[src/rtl/mem_loader.sv]
// mem_loader: receives a framed byte stream and writes its payload as 64-bit
// words into port b of a data memory.
//
// Frame: 0xA5, count_hi, count_lo, 8*N data bytes, checksum (XOR of the data
// bytes). N = {count_hi, count_lo} must lie in 1 .. 2^ADDR_W.
//
// Ports:
//   clk      system clock, all logic on the rising edge
//   rst_n    asynchronous active-low reset
//   rx_data  received byte
//   rx_valid one-cycle strobe qualifying rx_data
//   enb/web  memory port-b enable / write enable (always equal, write only)
//   addrb    memory port-b word address
//   dinb     memory port-b write data
//   busy     high while a frame is in progress
//   done     one-cycle pulse when a frame ends (good, bad or timed out)
//   err      error flag for the last frame, held until the next sync byte
module mem_loader #(
  parameter int ADDR_W  = 14,
  parameter int TIMEOUT = 1000000
) (
  input  logic              clk,
  input  logic              rst_n,
  input  logic [7:0]        rx_data,
  input  logic              rx_valid,
  output logic              enb,
  output logic              web,
  output logic [ADDR_W-1:0] addrb,
  output logic [63:0]       dinb,
  output logic              busy,
  output logic              done,
  output logic              err
);

  // Wide enough to compare the 16-bit count against 2^ADDR_W without overflow.
  localparam int CW = ((ADDR_W > 16) ? ADDR_W : 16) + 1;
  localparam int TW = $clog2(TIMEOUT + 1);

  typedef enum logic [2:0] {IDLE, LEN_HI, LEN_LO, DATA, CSUM} state_t;

  state_t              state, state_d;
  logic [7:0]          len_hi;
  logic [15:0]         n_len;
  logic [15:0]         n_in;
  logic [2:0]          byte_cnt;
  logic [ADDR_W-1:0]   word_idx;
  logic [63:0]         asm_word;
  logic [7:0]          csum;
  logic [TW-1:0]       tmo_cnt;
  logic                tmo_hit;
  logic                len_ok;
  logic                word_end;
  logic                last_word;

  assign n_in      = {len_hi, rx_data};
  assign len_ok    = (n_in != 16'd0) && (CW'(n_in) <= (CW'(1) << ADDR_W));
  assign word_end  = (state == DATA) && rx_valid && (byte_cnt == 3'd7);
  assign last_word = (CW'(word_idx) + CW'(1)) == CW'(n_len);
  // Fires on the TIMEOUT-th consecutive cycle without a byte.
  assign tmo_hit   = (state != IDLE) && !rx_valid && (tmo_cnt == TW'(TIMEOUT - 1));
  assign busy      = (state != IDLE);

  // State register
  always_ff @(posedge clk or negedge rst_n) begin
    if (!rst_n) state <= IDLE;
    else        state <= state_d;
  end

  // Next-state logic
  always_comb begin
    state_d = state;
    unique case (state)
      IDLE:    if (rx_valid && rx_data == 8'hA5) state_d = LEN_HI;
      LEN_HI:  if (rx_valid) state_d = LEN_LO;
      LEN_LO:  if (rx_valid) state_d = len_ok ? DATA : IDLE;
      DATA:    if (word_end && last_word) state_d = CSUM;
      CSUM:    if (rx_valid) state_d = IDLE;
      default: state_d = IDLE;
    endcase
    if (tmo_hit) state_d = IDLE;
  end

  // Datapath, memory strobes and status flags
  always_ff @(posedge clk or negedge rst_n) begin
    if (!rst_n) begin
      enb      <= 1'b0;
      web      <= 1'b0;
      addrb    <= '0;
      dinb     <= '0;
      done     <= 1'b0;
      err      <= 1'b0;
      len_hi   <= '0;
      n_len    <= '0;
      byte_cnt <= '0;
      word_idx <= '0;
      asm_word <= '0;
      csum     <= '0;
      tmo_cnt  <= '0;
    end else begin
      enb  <= 1'b0;
      web  <= 1'b0;
      done <= 1'b0;

      if (state == IDLE || rx_valid || tmo_hit) tmo_cnt <= '0;
      else                                      tmo_cnt <= tmo_cnt + TW'(1);

      if (rx_valid) begin
        unique case (state)
          IDLE: if (rx_data == 8'hA5) begin
            err      <= 1'b0;
            word_idx <= '0;
            byte_cnt <= '0;
            csum     <= '0;
          end
          LEN_HI: len_hi <= rx_data;
          LEN_LO: begin
            n_len <= n_in;
            if (!len_ok) begin
              err  <= 1'b1;
              done <= 1'b1;
            end
          end
          DATA: begin
            // Big-endian assembly: the first byte of a word ends up in [63:56].
            asm_word <= {asm_word[55:0], rx_data};
            csum     <= csum ^ rx_data;
            byte_cnt <= byte_cnt + 3'd1;
            if (byte_cnt == 3'd7) begin
              dinb     <= {asm_word[55:0], rx_data};
              enb      <= 1'b1;
              web      <= 1'b1;
              addrb    <= word_idx;
              word_idx <= word_idx + ADDR_W'(1);
            end
          end
          CSUM: begin
            done <= 1'b1;
            err  <= (rx_data != csum);
          end
          default: ;
        endcase
      end

      // A timed-out frame is dropped; any partially assembled word is never written.
      if (tmo_hit) begin
        err  <= 1'b1;
        done <= 1'b1;
      end
    end
  end

endmodule

[config.mk]
export PLATFORM = asap7
export DESIGN_NAME = mem_loader
export DESIGN_NICKNAME = d
export VERILOG_FILES = /design/src/rtl/mem_loader.sv
export SDC_FILE = /design/constraint.sdc
export NUM_CORES = 1
export LEC_CHECK = 0
export BUFFER_PORTS_ARGS = -buffer_cell BUFx2_ASAP7_75t_R
export CAP_MARGIN = 20
export CELL_PAD_IN_SITES_DETAIL_PLACEMENT = 0
export CELL_PAD_IN_SITES_GLOBAL_PLACEMENT = 2
export CORE_AREA = 1 1 21.7 21.9
export CORNER = WC
export CTS_BUF_LIST = BUFx16f_ASAP7_75t_R
export DETAILED_ROUTE_END_ITERATION = 8
export DIE_AREA = 0 0 22.7 22.9
export PLACE_DENSITY_LB_ADDON = 0.1
export SYNTH_ARGS = -nofsm -noshare
export SYNTH_HDL_FRONTEND = slang
export SYNTH_SLANG_ARGS = --single-unit
[constraint.sdc]
# times in ps, capacitances in fF
create_clock -name clk -period 710 [get_ports clk]
set_input_delay 142 -clock clk [delete_from_list [all_inputs] [get_ports clk]]
set_output_delay 142 -clock clk [all_outputs]
set_load 1 [all_outputs]
# After elaboration in Yosys (flattened, before gate mapping)
# Cells that the tools add are included.
# W data, S select, Z words.
totals:
  out_inout_bits: 83
  in_bits: 11
  reg_bits: 209
op_classes:
  n_bitwise: 1
  eq_ne: 18
  add_sub_neg: 4
  reduce_logical: 24
  n_lt_le_gt_ge: 1
  mux: 28
ops:
  columns: ["operator", "count"]
  rows:
  - ["$mux W14", 2]
  - ["$pmux W14 S2", 1]
  - ["$mux W3", 7]
  - ["$add A20 B1 Y20 const B", 1]
  - ["$eq A20 B20 Y1 const B", 1]
  - ["$mux W20", 1]
  - ["$ne A3 B3 Y1 const B", 6]
  - ["$eq A15 B16 Y1", 1]
  - ["$le A16 B15 Y1 const B", 1]
  - ["$pmux W8 S2", 1]
  - ["$reduce_bool A16 Y1", 1]
  - ["$add A14 B1 Y15 const B", 1]
  - ["$pmux W3 S5", 1]
  - ["$add A14 B1 Y14 const B", 1]
  - ["$mux W1", 10]
  - ["$eq A8 B8 Y1 const B", 1]
  - ["$mux W8", 1]
  - ["$ne A8 B8 Y1", 1]
  - ["$reduce_and A4 Y1", 2]
  - ["$xor A8 B8 Y8", 1]
  - ["$logic_and A1 B1 Y1", 7]
  - ["$eq A3 B2 Y1 const B", 2]
  - ["$eq A3 B3 Y1 const B", 2]
  - ["$pmux W3 S2", 1]
  - ["other kinds (17)", 22]

# Longest topological paths before layout
depth:
  depth_word: 7
  ltp_mapped: 12

# Worst setup path after synthesis
# OpenSTA, ideal clock, no wires.
synth_path:
  path_type: "input to register"
  from: "input rx_valid"
  to: "register state[0]"
  t_required_ps: 675.4
  arrival_ps: 665.9
  setup_slack_ps: 9.5
  n_path_buf: 3
  path_stages: 12
  cell_sequence: "BUFx2 -> INVx1 -> OR4x1 -> BUFx2 -> OR2x2 -> BUFx2 -> INVx2 -> AND5x1 -> AND5x1 -> OA211x2 -> OA211x2 -> AO21x1"
synth_between:
  elab_chain_len: 5
synth_lines:
  columns: ["element", "line_no", "rtl"]
  rows:
  - ["from (decl)", "25", "input logic rx_valid,"]
  - ["$logic_not A1 Y1 / $logic_and A1 B1 Y1 (equally long branches)", "60, 57", null]
  - ["$logic_and A1 B1 Y1, on equally long branches", "60, 57", null]
  - ["$logic_and A1 B1 Y1, on equally long branches", "60, 76", null]
  - ["$ne A3 B3 Y1 (no line) / $ne A3 B2 Y1 (equally long branches)", null, null]
  - ["$reduce_and A5 Y1 (no line)", null, null]
  - ["to (signal assigned)", "66", "else state <= state_d;"]
  - ["to (decl)", "41", "state_t state, state_d;"]
# Several ways; a longest one is shown, not always the timed one.
# A chain may end at the register's enable or synchronous reset.

# Final worst setup path
layout_path:
  from: "register tmo_cnt[2]"
  to: "register tmo_cnt[19]"
layout_between:
  elab_chain_len: 4
layout_lines:
  columns: ["element", "line_no", "rtl"]
  rows:
  - ["from (decl)", "49", "logic [TW-1:0] tmo_cnt;"]
  - ["from (signal assigned)", "105", "else tmo_cnt <= tmo_cnt + TW'(1);"]
  - ["parallel branches: the longest is 3 deep, another holds $add A20 B1 Y20", null, null]
  - ["$mux W20 (*)", "104", "if (state == IDLE || rx_valid || tmo_hit) tmo_cnt <= '0;"]
# Every way passes the cells marked *.

==> out/qor.yml <==
outcome:
  status: "completed"
timing:
  rsz0062_at_grt: "false"
  clock_skew_ps: 8.44
  worst_slew_pin_slew_ps: 288
  fin_ws_ps: 40.7
  fin_crit_sh_pct: 94.3
  max_slew_margin_pct: 9.99
  fmax_ghz: 1.49
  setup_violations: 0
  slew_viol_final: 0
  fin_crit_ps: 669
  hold_viol: 0
  whs_ps: 72.1
  setup_tns_ps: 0
power:
  ir_drop_mv: 2.01
  p_int_uw: 590
  seq_power_share_pct: 46.1
  comb_power_share_pct: 28.8
  p_leak_uw: 1.56
  power.density_nw_per_um2: 5210
  netSwitchingPower_uw: 300
  switching_share_pct: 33.7
  clkPwrFrac_pct: 25.1
setup_path:
  reg2reg_to: "tmo_cnt[19]$_DFF_PN0_"
  r2r_cells: 8
  slowest_stage: "DFFASRHQNx1"
  path_cells: "OR5x2 > OR2x6 > OR4x2 > OR5x2 > OR5x1 > OR3x1 > XNOR2x1 > AND2x4"
  r2r-start: "tmo_cnt[2]$_DFF_PN0_"
  cp.arrival_ps: 732
  crit_path_end: "tmo_cnt[19]$_DFF_PN0_"
  cpLargestDelayFamily: "simple AND/OR/NAND/NOR gates"
  crit_top_cell: "OR5x2"
  startpoint: "tmo_cnt[2]$_DFF_PN0_"
  cp-end-kind: "flop"
  cp.required_ps: 773
  path_class: "reg2reg"
  max_stage_delay_ps: 105
  rrSetupSlack_ps: 41
  crit_fanout: 5
  cp.buffers_inverters: 0
  startpoint_type: "flop"
  worstSetupPathDepth: 8
hold_path:
  hold_class: "in2async"
clock_tree:
  path_clk_slew_ps: 21
  clk_path_buf_depth: 3
  cts_buffers: 15
  clockRootBuffer: "BUFx16f"
  clk_latency_ps: 96
  htreeDepth: 1
  postCtsResizedCells: 0
  cts_num_sinks: 209
  ctsHoldBuffers: 0
  cts_setup_buffers: 0
  cts_tree: "done"
detailed_routing:
  ant_nets: 0
  m2Wirelength_mm: 1.40
  drtIter0Drc: 174
  drc_errors: 0
  routed_wirelength_mm: 3.08
  firstDrtPassIters: 3
  vias_per_cell: 6.67
  top_layer_used: "M5"
  wl_per_cell_um: 2.18
  m4_length_um: 165
  wl_m3_mm: 1.44
  vias: 9408
yosys:
  synthArstFlopShare_pct: 100
  synth_seq_cells: 209
  netlist.area_leader.share_pct: 53.7
  synth.most_common_cell: "DFFASRHQNx1"
  syn_area_um2: 147
  ys_top_cells_by_area: "DFFASRHQNx1 (54%), OA21x2 (6.2%), NAND2x1 (6.1%), AOI21x1 (5.1%), AND3x1 (4.2%)"
  syn_avg_cell_area_um2: 0.152
  ys_seq_area_share_pct: 53.7
  synth_top_flop_cell: "DFFASRHQNx1"
  synth_commonest_cells: "DFFASRHQNx1 (209), INVx1 (127), NAND2x1 (103)"
  synthDistinctLibCells: 38
  syn_inst: 970
  synth_area_leader_cell: "DFFASRHQNx1"
  yosys_warnings: 1
layout:
  area_growth_pct: 16.1
  layout-drive-gt1-share_pct: 25.1
  nets: 1260
  nFillCells: 2221
  antennaDiodeCount: 0
placement:
  dp_slack_ps: 45.6
  dpl.hpwl_mm: 2.09
  gp_congestion: 0.546
  buffer_ports.inserted: 93
die:
  die_w_um: 22.7
  fp.dieH_um: 22.9
  start_util_pct: 34.4
  coreArea_um2: 429
  ioPinCount: 94
  die_area_um2: 520
  row_count: 77
flow_run:
  maxCapViolations: 0
global_routing:
  grt_start_max_net_pins: 86
  grt_pass1_wl_mm: 4.77
  grt_overflow: 0
  grt_pass1_vias: 8469
  track_usage_pct: 7.12
-- cells by family (layout without fill, tap and decap cells) --
kind of cell | Yosys count | count (layout) | share of synthesized area [%]
xor gates and xnor gates | 26 | 26 | 2.84
and+or+nand+nor | 291 | 291 | 17.9
DFF | 209 | 209 | 53.7
AOI/OAI and AO/OA | 251 | 251 | 18.5
adders and majority gates | 1 | 1 | 0.0890
buffers and inverters | 191 | 270 | 6.92
other | 1 | 209 | 0.0297
-- state kept, by name (all words and copies together), names as in the netlist --
register	count
dinb	64
asm_word	56
tmo_cnt	20
n_len	16
addrb	14
word_idx	14
csum	8
len_hi	8
byte_cnt	3
state	3
done	1
err	1
web	1
-- cell usage in the layout, fill, tap and decap left out, drive strengths merged, types with 7 or more instances in the layout --
cell	synthesis	layout
NAND2	103	103
XNOR2	24	24
OR5	7	7
AOI21	64	64
BUF	63	132
NOR2	22	22
OR2	14	14
OA211	13	13
OR3	22	22
OA21	90	90
DFFASRHQN	209	209
OR4	13	13
AND3	73	73
TIEHI	1	209
INV	128	137
AND2	22	22
AO21	45	45
OAI21	24	24
AND4	10	10
-- through the flow --
stage | util [%] | cells | area (um^2) | total power, uW
2_1_floorplan | - | 1178 | 157 | 618
4_1_cts | 39.9 | 1411 | 171 | 900
6_report | 39.9 | 1411 | 171 | 892
5_1_grt | 39.9 | 1411 | 171 | 929
3_5_place_dp | 38.6 | 1386 | 165 | 675
3_3_place_gp | 38.6 | 1386 | 165 | 674
-- routing by layer --
metal / track usage, % / vias to the layer above
M1: - / 3531
M2: 18.6 / 5480
M3: 13.7 / 329
M4: 1.32 / 68
M5: 1.41 / 0
M6: 0 / 0
M7: 0 / -
-- power by group through the flow --
stage	logic (uW)	clock network [uW]	registers [uW]
after floorplan	216	0	401
after global routing	274	237	418
after global placement	257	0	417
after CTS	259	229	413
final	257	224	411
after detailed placement	258	0	417
-- layout make-up --
class	instances	area [um^2]	area share (%)
tie	209	9.14	5.34
clock buffer	15	4.81	2.81
clock inverter	10	1.01	0.587
inverter	128	5.67	3.31
timing repair buffer	117	8.92	5.21
sequential	209	79.2	46.3
multi-input combinational	569	58.0	33.9
tap	154	4.49	2.62
-- worst reg2reg max path: stages (launching register included) --
cell         delay [ps]
DFFASRHQNx1         105
OR5x2               103
OR2x6                50
OR4x2                72
OR5x2                98
OR5x1                94
OR3x1                60
XNOR2x1              23
AND2x4               30
-- worst min-delay path by stage --
stage,from,endpoint,slack [ps],cells after the start
global route,rst_n,dinb[33]$_DFFE_PN0P_,71,1
CTS,rst_n,dinb[33]$_DFFE_PN0P_,74,1
global placement,byte_cnt[2]$_DFFE_PN0P_,byte_cnt[2]$_DFFE_PN0P_,85,1
floorplan,n_len[15]$_DFFE_PN0P_,n_len[15]$_DFFE_PN0P_,78,1
finish,rst_n,dinb[33]$_DFFE_PN0P_,72,1
detailed placement,byte_cnt[2]$_DFFE_PN0P_,byte_cnt[2]$_DFFE_PN0P_,85,1
No activity file was read; power rests on OpenSTA's default activity.
